**src/rtl/msk_pkg.sv**
```systemverilog
// msk_pkg: shared FSM type, phase-width helper and sin/cos LUT entry generator
// for the MSK transmit modulator.
package msk_pkg;

    typedef enum logic {IDLE, RUN} msk_tx_state_t;

    function automatic int msk_pw(input int sps);
        return $clog2(4 * sps);
    endfunction

    // Entry k of a 4*sps-entry quarter-wave-step table, rounded half away from zero.
    function automatic logic signed [31:0] msk_lut_val(input int k, input int sps, input int amp, input bit is_sin);
        real a;
        int  r;
        a = 6.283185307179586 * real'(k) / real'(4 * sps);
        a = real'(amp) * (is_sin ? $sin(a) : $cos(a));
        r = $rtoi((a < 0.0 ? -a : a) + 0.5);
        return a < 0.0 ? -r : r;
    endfunction

endpackage

```
**src/rtl/msk_tx_modulator_if.sv**
```systemverilog
// msk_tx_modulator_if: bit input handshake, control and I/Q sample output bundle.
interface msk_tx_modulator_if #(parameter int DW = 16) ();
    logic                 enable;
    logic                 ce;
    logic                 bit_in;
    logic                 bit_valid;
    logic                 bit_ready;
    logic signed [DW-1:0] I_out;
    logic signed [DW-1:0] Q_out;
    logic                 sample_valid;
    logic                 symbol_strobe;
    logic                 underrun;

    modport master (
        output enable, ce, bit_in, bit_valid,
        input  bit_ready, I_out, Q_out, sample_valid, symbol_strobe, underrun
    );

    modport slave (
        input  enable, ce, bit_in, bit_valid,
        output bit_ready, I_out, Q_out, sample_valid, symbol_strobe, underrun
    );
endinterface

```
**src/rtl/msk_sincos_lut.sv**
```systemverilog
// msk_sincos_lut: registered phase-to-I/Q lookup; the only pipeline stage of the modulator.
module msk_sincos_lut import msk_pkg::*; #(
    parameter  int SPS = 8,
    parameter  int DW  = 16,
    parameter  int AMP = 2**(DW-1)-1,
    localparam int PW  = msk_pw(SPS)
) (
    input  logic                 clk,
    input  logic                 rst_n,
    input  logic                 clear_i,
    input  logic                 load_i,
    input  logic                 strobe_i,
    input  logic [PW-1:0]        phase_i,
    output logic signed [DW-1:0] i_o,
    output logic signed [DW-1:0] q_o,
    output logic                 valid_o,
    output logic                 strobe_o
);
    logic signed [DW-1:0] cos_tab [4*SPS];
    logic signed [DW-1:0] sin_tab [4*SPS];
    logic signed [DW-1:0] i_q, q_q;
    logic                 valid_q, strobe_q;

    for (genvar k = 0; k < 4*SPS; k++) begin : g_tab
        assign cos_tab[k] = DW'(msk_lut_val(k, SPS, AMP, 1'b0));
        assign sin_tab[k] = DW'(msk_lut_val(k, SPS, AMP, 1'b1));
    end

    always_ff @(posedge clk or negedge rst_n) begin
        if (!rst_n) begin
            i_q      <= '0;
            q_q      <= '0;
            valid_q  <= 1'b0;
            strobe_q <= 1'b0;
        end else begin
            valid_q  <= load_i;
            strobe_q <= load_i && strobe_i;
            i_q      <= clear_i ? '0 : load_i ? cos_tab[phase_i] : i_q;
            q_q      <= clear_i ? '0 : load_i ? sin_tab[phase_i] : q_q;
        end
    end

    assign i_o      = i_q;
    assign q_o      = q_q;
    assign valid_o  = valid_q;
    assign strobe_o = strobe_q;
endmodule

```
**src/rtl/msk_tx_modulator.sv**
```systemverilog
// msk_tx_modulator: bit FIFO, phase accumulator and symbol FSM driving a sin/cos LUT
// to produce SPS continuous-phase MSK I/Q samples per input bit.
module msk_tx_modulator import msk_pkg::*; #(
    parameter int SPS        = 8,
    parameter int DW         = 16,
    parameter int AMP        = 2**(DW-1)-1,
    parameter int FIFO_DEPTH = 2
) (
    input logic                clk,
    input logic                reset_n,
    msk_tx_modulator_if.slave  bus
);
    localparam int PW = msk_pw(SPS);
    localparam int CW = $clog2(SPS);
    localparam int AW = $clog2(FIFO_DEPTH);
    localparam int NW = $clog2(FIFO_DEPTH + 1);

    msk_tx_state_t state_q, state_d;
    logic [PW-1:0] phase_q, phase_d;
    logic [CW-1:0] cnt_q, cnt_d;
    logic          dir_q, dir_d;
    logic          pend_q, pend_d;
    logic          underrun_q, underrun_d;
    logic [1:0]    rst_sync_q;
    logic          rst_n;
    logic          mem_q [FIFO_DEPTH];
    logic [AW-1:0] wr_q, rd_q;
    logic [NW-1:0] count_q;
    logic          empty, full, push, pop;

    // Reset asserts asynchronously but releases on a clock edge.
    always_ff @(posedge clk or negedge reset_n) begin
        if (!reset_n) rst_sync_q <= '0;
        else          rst_sync_q <= {rst_sync_q[0], 1'b1};
    end
    assign rst_n = rst_sync_q[1];

    assign full          = count_q == NW'(FIFO_DEPTH);
    assign empty         = count_q == '0;
    assign bus.bit_ready = rst_n && !full;
    assign push          = bus.bit_valid && bus.bit_ready;

    always_comb begin
        state_d    = state_q;
        phase_d    = phase_q;
        cnt_d      = cnt_q;
        dir_d      = dir_q;
        pend_d     = pend_q;
        underrun_d = 1'b0;
        pop        = 1'b0;
        if (state_q == IDLE) begin
            phase_d = '0;
            cnt_d   = '0;
            if (bus.ce && bus.enable && !empty) begin
                pop     = 1'b1;
                dir_d   = mem_q[rd_q];
                pend_d  = 1'b1;
                state_d = RUN;
            end
        end else if (bus.ce) begin
            phase_d = dir_q ? phase_q + PW'(1) : phase_q - PW'(1);
            cnt_d   = cnt_q + CW'(1);
            pend_d  = 1'b0;
            if (cnt_q == CW'(SPS-1)) begin
                if (bus.enable && !empty) begin
                    pop    = 1'b1;
                    dir_d  = mem_q[rd_q];
                    pend_d = 1'b1;
                end else begin
                    state_d    = IDLE;
                    underrun_d = bus.enable;
                end
            end
        end
    end

    always_ff @(posedge clk or negedge rst_n) begin
        if (!rst_n) begin
            state_q    <= IDLE;
            phase_q    <= '0;
            cnt_q      <= '0;
            dir_q      <= 1'b0;
            pend_q     <= 1'b0;
            underrun_q <= 1'b0;
            wr_q       <= '0;
            rd_q       <= '0;
            count_q    <= '0;
        end else begin
            state_q    <= state_d;
            phase_q    <= phase_d;
            cnt_q      <= cnt_d;
            dir_q      <= dir_d;
            pend_q     <= pend_d;
            underrun_q <= underrun_d;
            wr_q       <= push ? wr_q + AW'(1) : wr_q;
            rd_q       <= pop ? rd_q + AW'(1) : rd_q;
            count_q    <= count_q + NW'(push) - NW'(pop);
        end
    end

    always_ff @(posedge clk) begin
        if (push) mem_q[wr_q] <= bus.bit_in;
    end

    msk_sincos_lut #(.SPS(SPS), .DW(DW), .AMP(AMP)) u_lut (
        .clk      (clk),
        .rst_n    (rst_n),
        .clear_i  (state_q == IDLE),
        .load_i   (state_q == RUN && bus.ce),
        .strobe_i (pend_q),
        .phase_i  (phase_d),
        .i_o      (bus.I_out),
        .q_o      (bus.Q_out),
        .valid_o  (bus.sample_valid),
        .strobe_o (bus.symbol_strobe)
    );

    assign bus.underrun = underrun_q;
endmodule
```
**src/flat_wrapper.sv**
```systemverilog
// flat-port wrapper written by rule: the top's interface ports become plain ports
module msk_tx_modulator_flat import msk_pkg::*;
#(
    parameter int SPS        = 8,
    parameter int DW         = 16,
    parameter int AMP        = 2**(DW-1)-1,
    parameter int FIFO_DEPTH = 2
)
  (clk, reset_n, bus_enable, bus_ce, bus_bit_in, bus_bit_valid, bus_bit_ready, bus_I_out, bus_Q_out, bus_sample_valid, bus_symbol_strobe, bus_underrun);
  msk_tx_modulator_if #(.DW(DW)) bus_i ();
  input logic clk;
  input logic reset_n;
  input wire logic [$bits(bus_i.enable)-1:0] bus_enable;
  input wire logic [$bits(bus_i.ce)-1:0] bus_ce;
  input wire logic [$bits(bus_i.bit_in)-1:0] bus_bit_in;
  input wire logic [$bits(bus_i.bit_valid)-1:0] bus_bit_valid;
  output wire logic [$bits(bus_i.bit_ready)-1:0] bus_bit_ready;
  output wire logic [$bits(bus_i.I_out)-1:0] bus_I_out;
  output wire logic [$bits(bus_i.Q_out)-1:0] bus_Q_out;
  output wire logic [$bits(bus_i.sample_valid)-1:0] bus_sample_valid;
  output wire logic [$bits(bus_i.symbol_strobe)-1:0] bus_symbol_strobe;
  output wire logic [$bits(bus_i.underrun)-1:0] bus_underrun;
  assign bus_i.enable = bus_enable;
  assign bus_i.ce = bus_ce;
  assign bus_i.bit_in = bus_bit_in;
  assign bus_i.bit_valid = bus_bit_valid;
  assign bus_bit_ready = bus_i.bit_ready;
  assign bus_I_out = bus_i.I_out;
  assign bus_Q_out = bus_i.Q_out;
  assign bus_sample_valid = bus_i.sample_valid;
  assign bus_symbol_strobe = bus_i.symbol_strobe;
  assign bus_underrun = bus_i.underrun;
  msk_tx_modulator #(.SPS(SPS), .DW(DW), .AMP(AMP), .FIFO_DEPTH(FIFO_DEPTH)) u_core (.clk(clk), .reset_n(reset_n), .bus(bus_i));
endmodule
```
**config.mk**
```make
export PLATFORM = asap7
export DESIGN_NAME = msk_tx_modulator_flat
export DESIGN_NICKNAME = d
export VERILOG_FILES = /design/src/rtl/msk_pkg.sv /design/src/rtl/msk_tx_modulator_if.sv /design/src/rtl/msk_sincos_lut.sv /design/src/rtl/msk_tx_modulator.sv /design/src/flat_wrapper.sv
export SDC_FILE = /design/constraint.sdc
export NUM_CORES = 1
export LEC_CHECK = 0
export BUFFER_PORTS_ARGS = -buffer_cell BUFx4_ASAP7_75t_R
export CAP_MARGIN = 20
export CORE_AREA = 1 1 11.8 12
export CORNER = BC
export CTS_CLUSTER_DIAMETER = 5
export DETAILED_ROUTE_END_ITERATION = 12
export DIE_AREA = 0 0 12.8 13
export GPL_TIMING_DRIVEN = 0
export PLACE_DENSITY = 0.74
export SLEW_MARGIN = 15
export SYNTH_ARGS = -nofsm -noshare
export SYNTH_HDL_FRONTEND = slang
export SYNTH_HIERARCHICAL = 1
export SYNTH_MINIMUM_KEEP_SIZE = 0
export SYNTH_SLANG_ARGS = --single-unit
```
**constraint.sdc**
```tcl
# times in ps, capacitances in fF
create_clock -name clk -period 534 [get_ports clk]
set_input_delay 80.1 -clock clk [delete_from_list [all_inputs] [get_ports clk]]
set_output_delay 80.1 -clock clk [all_outputs]
set_load 2 [all_outputs]
```
# Word-level counts from Yosys, hierarchy flattened
# Memory sizes are Yosys's and may differ from the RTL's.
# Cells that the tools add are included.
# Widths: inputs -> output; s select.
[totals] register_bits=52 latch_bits=0 ramBits=2 mem_bits_ro=1024 input_bits=6 out_inout_bits=36 memories=3
[mem_list] name="(name not given)" words=32 word_bits=16 read_ports=1 rd_ports_with_merged_regs=0 write_ports=0 line="msk_sincos_lut.sv:38" rtl="i_q <= clear_i ? '0 : load_i ? cos_tab[phase_i] : i_q;"
[mem_list] name="(name not given)" words=32 word_bits=16 read_ports=1 rd_ports_with_merged_regs=0 write_ports=0 line="msk_sincos_lut.sv:39" rtl="q_q <= clear_i ? '0 : load_i ? sin_tab[phase_i] : q_q;"
[mem_list] name="u_core.mem_q" words=2 word_bits=1 read_ports=1 rd_ports_with_merged_regs=0 write_ports=1 line="msk_tx_modulator.sv:26" rtl="logic mem_q [FIFO_DEPTH];"
[classes] addsub=7 mul=0 n_div=0 n_lt_le_gt_ge=1 eq_ne=6 shifts=0 n_mux=35 bitwise_logic=1 n_reduce_logical=13
[ops] cell="$mux 16" n=8
[ops] cell="$mux 1" n=22
[ops] cell="$mux 5" n=3
[ops] cell="$ne 2x2->1 const B" n=4
[ops] cell="$logic_and 1x1->1" n=7
[ops] cell="$ge 6x6->1 const B" n=1
[ops] cell="$mux 3" n=2
[ops] cell="$not 5->6" n=1
[ops] cell="$add 5x1->5 const B" n=1
[ops] cell="$sub 5x1->5 const B" n=1
[ops] cell="$reduce_and 4->1" n=1
[ops] cell="$add 3x1->3 const B" n=1
[ops] cell="$eq 3x3->1 const B" n=1
[ops] cell="$add 1x1->1 const B" n=2
[ops] cell="$add 2x1->2" n=1
[ops] cell="$eq 2x2->1 const B" n=1
[ops] cell="$logic_not 1->1" n=2
[ops] cell="$logic_not 2->1" n=1
[ops] cell="$reduce_and 2->1" n=1
[ops] cell="$reduce_bool 2->1" n=1
[ops] cell="$sub 2x1->2" n=1

# Logic depth before layout (Yosys ltp)
# Gate-level depths: netlist of run 1.
[logic_depth] ltp_word=10 mapped_depth=13

# Modules after synthesis
# Netlist of run 1, hierarchy kept.
[modules_own_cells] mod="msk_sincos_lut" instances=1 cells_each=339 area_each_um2=42.297 seq_area_each_um2=12.889
[modules_own_cells] mod="msk_tx_modulator" instances=1 cells_each=94 area_each_um2=14.493 seq_area_each_um2=7.407

# Worst setup path after synthesis of run 1
# Ideal clock, no wire load.
[synth_timing] kind="reg-to-reg" startpoint="register u_core.dir_q" endpoint="register u_core.u_lut.i_q[3], in the netlist u_core/u_lut/i_o[3]" setup_time_ps=15.0 arrival_time_ps=291.7 setup_slack_ps=227.3 stages_incl_launch_ff=13 cell_sequence="DFFASRHQNx1 -> INVx1 -> FAx1 -> INVx1 -> OR4x1 -> AO21x1 -> XOR2x2 -> AND2x2 -> BUFx2 -> BUFx3 -> OA211x2 -> AO221x1 -> AOI21x1"
[synth_between] elab_chain_cells=9
[synth_rtl] element="from (decl)" line="msk_tx_modulator.sv:21" rtl="logic dir_q, dir_d;"
[synth_rtl] element="from (signal assigned)" line="msk_tx_modulator.sv:92" rtl="dir_q <= dir_d;"
[synth_rtl] element="$mux 5" line="msk_tx_modulator.sv:61" rtl="phase_d = dir_q ? phase_q + PW'(1) : phase_q - PW'(1);"
[synth_rtl] element="$mux 5" line="msk_tx_modulator.sv:60" rtl="end else if (bus.ce) begin"
[synth_rtl] element="$mux 5" line="msk_tx_modulator.sv:51" rtl="if (state_q == IDLE) begin"
[synth_rtl] element="via u_core.phase_d[4]" line="msk_tx_modulator.sv:19" rtl="logic [PW-1:0] phase_q, phase_d;"
[synth_rtl] element="$not 5->6 (not written as such)" line="msk_sincos_lut.sv:38"
[synth_rtl] element="$mem_v2 32x16"
[synth_rtl] element="$mux 16 (not written as such) (2 in series)" line="msk_sincos_lut.sv:38"
[synth_rtl] element="$mux 16 (2 in series)" line="msk_sincos_lut.sv:38"
[synth_rtl] element="to (signal assigned)" line="msk_sincos_lut.sv:38"
[synth_rtl] element="to (decl)" line="msk_sincos_lut.sv:21" rtl="logic signed [DW-1:0] i_q, q_q;"
# The timed path passes the listed nets, and every way through them passes these cells. The select of a mux whose other input is x is not followed.
# A chain may end at the register's enable or synchronous reset.

# Final worst setup path of run 1
[layout_timing] startpoint="register u_core.dir_q" endpoint="register u_core.u_lut.i_q[6], in the netlist u_core/u_lut/i_o[6]"
# Same word-level chain as after synthesis.

==> impl_metrics.env, run 1 <==
export IMPL_cts_root_buf="BUFx4"
export IMPL_dp_final_hpwl_um=968
export IMPL_grt_pass1_vias=4059
export IMPL_crit_fanout=10
export IMPL_async_reset_ff_share_pct=96.3
export IMPL_clk_pin_slew_worst_paths_ps=26
export IMPL_crit_buf_inv=2
export IMPL_wl_per_cell_um=2.11
export IMPL_core_area_um2=116
export IMPL_die_y_um=13
export IMPL_routedLengthm2_um=420
export IMPL_period_minus_slack_ps=335
export IMPL_totalWireLength_mm=1.29
export IMPL_grtUsageTotal_pct=9.56
export IMPL_dr_wl_m4_um=151
export IMPL_critical_path_class="reg2reg"
export IMPL_final_setup_tns_ps=0
export IMPL_detail_route_vias_per_cell=7.31
export IMPL_hp_class="in2async"
export IMPL_pin_count=42
export IMPL_worst_pin_slew_ps=157
export IMPL_fillCellCount=626
export IMPL_die_w_um=12.8
export IMPL_post_cts_resized=0
export IMPL_yosys_warnings=34
export IMPL_gp_congestion=0.660
export IMPL_fin_nets=539
export IMPL_cp_end_kind="flop"
export IMPL_rsz0062_at_grt="false"
export IMPL_synth_seq_cells=54
export IMPL_area_growth_pct=16.7
export IMPL_setup_viol=0
export IMPL_synth_ff_type="DFFASRHQNx1"
export IMPL_synth_top_area_share_pct=34.7
export IMPL_grt_ovfl_total=0
export IMPL_cts_tree="done"
export IMPL_post_synth_top_area_cell="DFFASRHQNx1"
export IMPL_initial_utilization_pct=48.9
export IMPL_finalCritPeriodShare_pct=62.7
export IMPL_cpMaxStageDelayCell="DFFASRHQNx1"
export IMPL_skew_ps=3.43
export IMPL_num_vias=4473
export IMPL_critPathLaunchType="flop"
export IMPL_firstDrtPassIters=4
export IMPL_cpLargestDelayFamily="compound AO/OA/AOI/OAI gates"
export IMPL_slew_limit_headroom_pct=51.0
export IMPL_grt_pass1_wl_mm=2.05
export IMPL_outcome="finished, final reports clean"
export IMPL_hold_viol=0
export IMPL_cts_setup_buffers=0
export IMPL_grt_max_degree=52
export IMPL_htree_levels=2
export IMPL_synthesis_area_um2=56.8
export IMPL_critPathArrivalTime_ps=370
export IMPL_dr_wl_m3_um=671
export IMPL_cts_sinks=54
export IMPL_drv_slew=0
export IMPL_synthCells=433
export IMPL_ctsHoldBuffers=0
export IMPL_numCtsBuffers=5
export IMPL_drtIter0Drc=118
export IMPL_insertion_delay_ps=46
export IMPL_cpPeakStageDelay_ps=59
export IMPL_row_count=40
export IMPL_ant_nets=0
export IMPL_post_synth_num_cell_types=43
export IMPL_die_area_um2=166
export IMPL_ys_top_cells_by_area="DFFASRHQNx1 35%, AO21x1 6.8%, OA21x2 4.9%"
export IMPL_required_ps=569
export IMPL_crit_chain="INVx1 > FAx1 > FAx1 > XNOR2x2 > AND3x1 > OA21x2 > BUFx2 > NAND2x1 > AO221x1 > AO221x1 > OA21x2"
export IMPL_synth_seq_area_share_pct=35.7
export IMPL_synth_most_common_cell="INVx1"
export IMPL_n_antenna_cell=0
export IMPL_drcViolationCount=0
export IMPL_cts_path_max_buffers=2
export IMPL_syn_avg_cell_area_um2=0.131
export IMPL_drive_gt1_share_pct=34.8
export IMPL_numPortBuffers=40
export IMPL_synthTopCellsByCount="57 x INVx1, 52 x DFFASRHQNx1, 44 x AO21x1"
export IMPL_max_cap_violations=0
export IMPL_max_freq_mhz=2980
==> stage by stage <==
stage,hold WS (ps),worst slack (ps),instances,area (um2),utilization (%)
after floorplan,30.8,227,484,59.0,-
after global placement,31.5,209,604,65.4,56.4
after detailed placement,32.0,206,604,65.4,56.4
after CTS,25.1,201,612,66.3,57.1
after global routing,23.2,187,612,66.3,57.1
final,24.3,199,612,66.3,57.1
==> flip-flops by register name (all words and copies together) (netlist names), 2 cells and up <==
signal             flops
u_core/rst_sync_q      2
u_core/count_q         2
u_core/u_lut/q_o      16
u_core/mem_q           2
u_core/u_lut/i_o      16
u_core/phase_q         5
u_core/cnt_q           3
==> cell type report <==
type	count	area [um2]	area share (%)
Multi-Input combinational cell	283	30.1	45.4
Buffer	33	3.47	5.23
Tie cell	53	2.32	3.50
Inverter	61	2.81	4.24
Timing Repair Buffer	40	4.08	6.16
Clock buffer	5	0.510	0.770
Clock inverter	3	0.350	0.528
Sequential cell	54	20.3	30.6
Tap cell	80	2.33	3.52
==> layer usage <==
layer  up-vias  part of all wire (%)  global-route usage, %
M2        2409                    33                   20.7
M4          57                    12                   2.58
M1        1631                     -                      -
M7           -                     0                      0
M3         376                    52                   20.6
M6           0                     0                      0
M5           0                   3.9                   2.59
==> layout by cell type (no fill, tap or decap), drive strengths merged, types with 10 or more instances in the layout <==
cell type / count
AND3: 18
AO32: 16
NOR2: 10
TIEHI: 53
OR3: 15
AOI21: 11
AO221: 13
NAND2: 29
BUF: 78
OA21: 27
DFFASRHQN: 52
INV: 64
XNOR2: 11
OR2: 10
AO21: 46
OA211: 16
AND2: 26
==> cell families (layout without fill, tap and decap cells) <==
kind of cell,after synthesis,in the layout,share of synthesized area [%]
simple gates,115,115,18.4
compound gates,151,151,29.7
fa+ha+maj,3,3,0.950
buf+inv,94,142,11.1
other cells,2,53,0.154
xor+xnor,14,14,4.03
flops,54,54,35.7
==> path summary, 6_finish.rpt <==
path | start | to | slack, ps | depth (start not counted)
worst max-delay path | u_core/dir_q | u_core/u_lut/i_o[6] | 199 | 11
max in group asynchronous | u_core/rst_sync_q[1] | u_core/u_lut/i_o[5] | 427 | 1
worst min register to register | u_core/rst_sync_q[0] | u_core/rst_sync_q[1] | 34 | 1
min in group clk | u_core/rst_sync_q[0] | u_core/rst_sync_q[1] | 34 | 1
worst min-delay path | reset_n | u_core/rst_sync_q[0] | 24 | 1
worst max register to register | u_core/dir_q | u_core/u_lut/i_o[6] | 199 | 11
Power of run 1 is not shown: default switching activity piles up to over one toggle a cycle in this logic, so the estimate is an artifact.
==> run 2, diff against run 1 <==
- clock period: 534 -> 325 ps (I/O delays scaled with it)
==> run 2 against run 1 <==
  * Worst hold slack worse by 19 ps
  * Clock-buffer cell count unchanged
  * Routed wire length up 0.54%
  * Worst setup slack worse by 190 ps
  * Maximum frequency up 6.3%
  * Global-route usage about the same
  * Sequential share of layout area down 0.21 points
  * Non-clock buffer count up 4
  * Clock skew down 0.57 ps
  * Highest routed layer is now M6
  * Sequential cell count unchanged
  * Final area up 0.70%
  * First-iteration DRC count up 8.5%
==> impl_metrics.env, run 2 (synthesis results as in run 1) <==
export IMPL_gp_congestion=0.660
export IMPL_cts_path_max_buffers=2
export IMPL_cts_root_buf="BUFx4"
export IMPL_slew_limit_headroom_pct=50.8
export IMPL_die_y_um=13
export IMPL_area_growth_pct=17.6
export IMPL_placed_cell_area_um2=65.4
export IMPL_hp_class="in2async"
export IMPL_row_count=40
export IMPL_cpPeakStageDelay_ps=49
export IMPL_seq_area_um2=20.3
export IMPL_critical_path_class="reg2reg"
export IMPL_num_vias=4581
export IMPL_numPortBuffers=40
export IMPL_most_common_layout_cells="56 x INVx1, 53 x TIEHIx1, 52 x DFFASRHQNx1"
export IMPL_grt_max_degree=52
export IMPL_drive_gt1_share_pct=35.8
export IMPL_critPathArrivalTime_ps=348
export IMPL_cts_tree="done"
export IMPL_insertion_delay_ps=46
export IMPL_wl_per_cell_um=2.11
export IMPL_htree_levels=2
export IMPL_grt_pass1_wl_mm=2.06
export IMPL_dr_wl_m3_um=666
export IMPL_totalWireLength_mm=1.30
export IMPL_final_common_cell="INVx1"
export IMPL_detail_route_vias_per_cell=7.44
export IMPL_n_antenna_cell=0
export IMPL_worst_pin_slew_ps=158
export IMPL_cpMaxStageDelayCell="DFFASRHQNx1"
export IMPL_ant_nets=0
export IMPL_stdcell_area_um2=66.8
export IMPL_dr_wl_m4_um=161
export IMPL_die_area_um2=166
export IMPL_drtIter0Drc=128
export IMPL_pin_count=42
export IMPL_critPathLaunchType="flop"
export IMPL_max_cap_violations=0
export IMPL_firstDrtPassIters=4
export IMPL_crit_chain="INVx2 > FAx1 > INVx1 > OR4x1 > AO21x1 > XOR2x2 > AND2x2 > BUFx2 > BUFx3 > OA211x2 > AO221x1 > AOI21x1"
export IMPL_grt_ovfl_total=0
export IMPL_setup_viol=0
export IMPL_period_minus_slack_ps=315
export IMPL_clk_pin_slew_worst_paths_ps=25
export IMPL_fillCellCount=621
export IMPL_required_ps=358
export IMPL_fin_nets=543
export IMPL_drv_slew=0
export IMPL_max_freq_mhz=3170
export IMPL_dp_final_hpwl_um=968
export IMPL_grtUsageTotal_pct=9.58
export IMPL_crit_fanout=10
export IMPL_skew_ps=2.86
export IMPL_numCtsBuffers=5
export IMPL_finalCritPeriodShare_pct=97.0
export IMPL_grt_pass1_vias=4072
export IMPL_outcome="finished, final reports clean"
export IMPL_cts_sinks=54
export IMPL_drcViolationCount=0
export IMPL_routedLengthm2_um=417
export IMPL_multiInputGateArea_um2=30.2
export IMPL_cp_end_kind="flop"
export IMPL_hold_viol=0
export IMPL_core_area_um2=116
export IMPL_die_w_um=12.8
export IMPL_initial_utilization_pct=48.9
[run 2: per-stage QoR]
stage               instances  hold slack (ps)  TNS, ps  utilization, %  worst slack [ps]
floorplan                 484             30.8        0               -              18.3
global placement          604             31.5  -0.0857            56.4           -0.0857
detailed placement        604             32.0    -8.20            56.4             -3.28
CTS                       614             5.27        0            57.3              11.9
global route              616             3.60    -1.08            57.5             -1.08
finish                    616             5.73        0            57.5              9.75
[run 2: layout make-up]
| class | count | share of cell area [%] |
|---|---|---|
| repair buffers | 44 | 6.62 |
| clock buffers | 5 | 0.764 |
| tie cells | 53 | 3.47 |
| clock inverters | 3 | 0.524 |
| flip-flops and latches | 54 | 30.4 |
| inverters | 61 | 4.24 |
| plain buffers | 33 | 5.20 |
| well taps | 80 | 3.49 |
| multi-input cells | 283 | 45.3 |
[run 2: layer usage]
layer  GRT usage [%]  part of all wire (%)
M7                 0                     0
M4              2.58                    12
M5              2.59                   3.9
M2              20.8                    32
M6                 0                 0.077
M3              20.6                    51
[run 2: path summary, 6_finish.rpt]
| kind | from | to | slack (ps) | depth (start not counted) |
|---|---|---|---|---|
| max in group asynchronous | u_core/rst_sync_q[1] | u_core/u_lut/q_o[5] | 217 | 1 |
| worst min-delay path | reset_n | u_core/rst_sync_q[0] | 6 | 2 |
| worst max-delay path | u_core/dir_q | u_core/u_lut/i_o[3] | 10 | 12 |
| worst max register to register | u_core/dir_q | u_core/u_lut/i_o[3] | 10 | 12 |
| worst min register to register | u_core/rst_sync_q[0] | u_core/rst_sync_q[1] | 32 | 1 |
| min in group clk | bus_enable | u_core/bus.underrun | 18 | 2 |
[run 2: worst max-delay path: cells and delay by family (launching register included)]
| family | cells | cell delay [ps] |
|---|---|---|
| buffers and inverters | 4 | 74 |
| adders and majority gates | 1 | 34 |
| and+or+nand+nor | 2 | 45 |
| DFF | 1 | 49 |
| AOI/OAI and AO/OA | 4 | 79 |
| xor gates and xnor gates | 1 | 19 |
[run 2: timing repair]
item | in CTS | in global routing
hold endpoints to repair | 2 | 0
pin swaps | 0 | 3
endpoints found under the setup margin | 15 | 3
cloned | 0 | 0
resized for setup | 0 | 3
hold buffers | 1 | 0
setup buffers | 1 | 2
Power of run 2 is left out for the same reason.
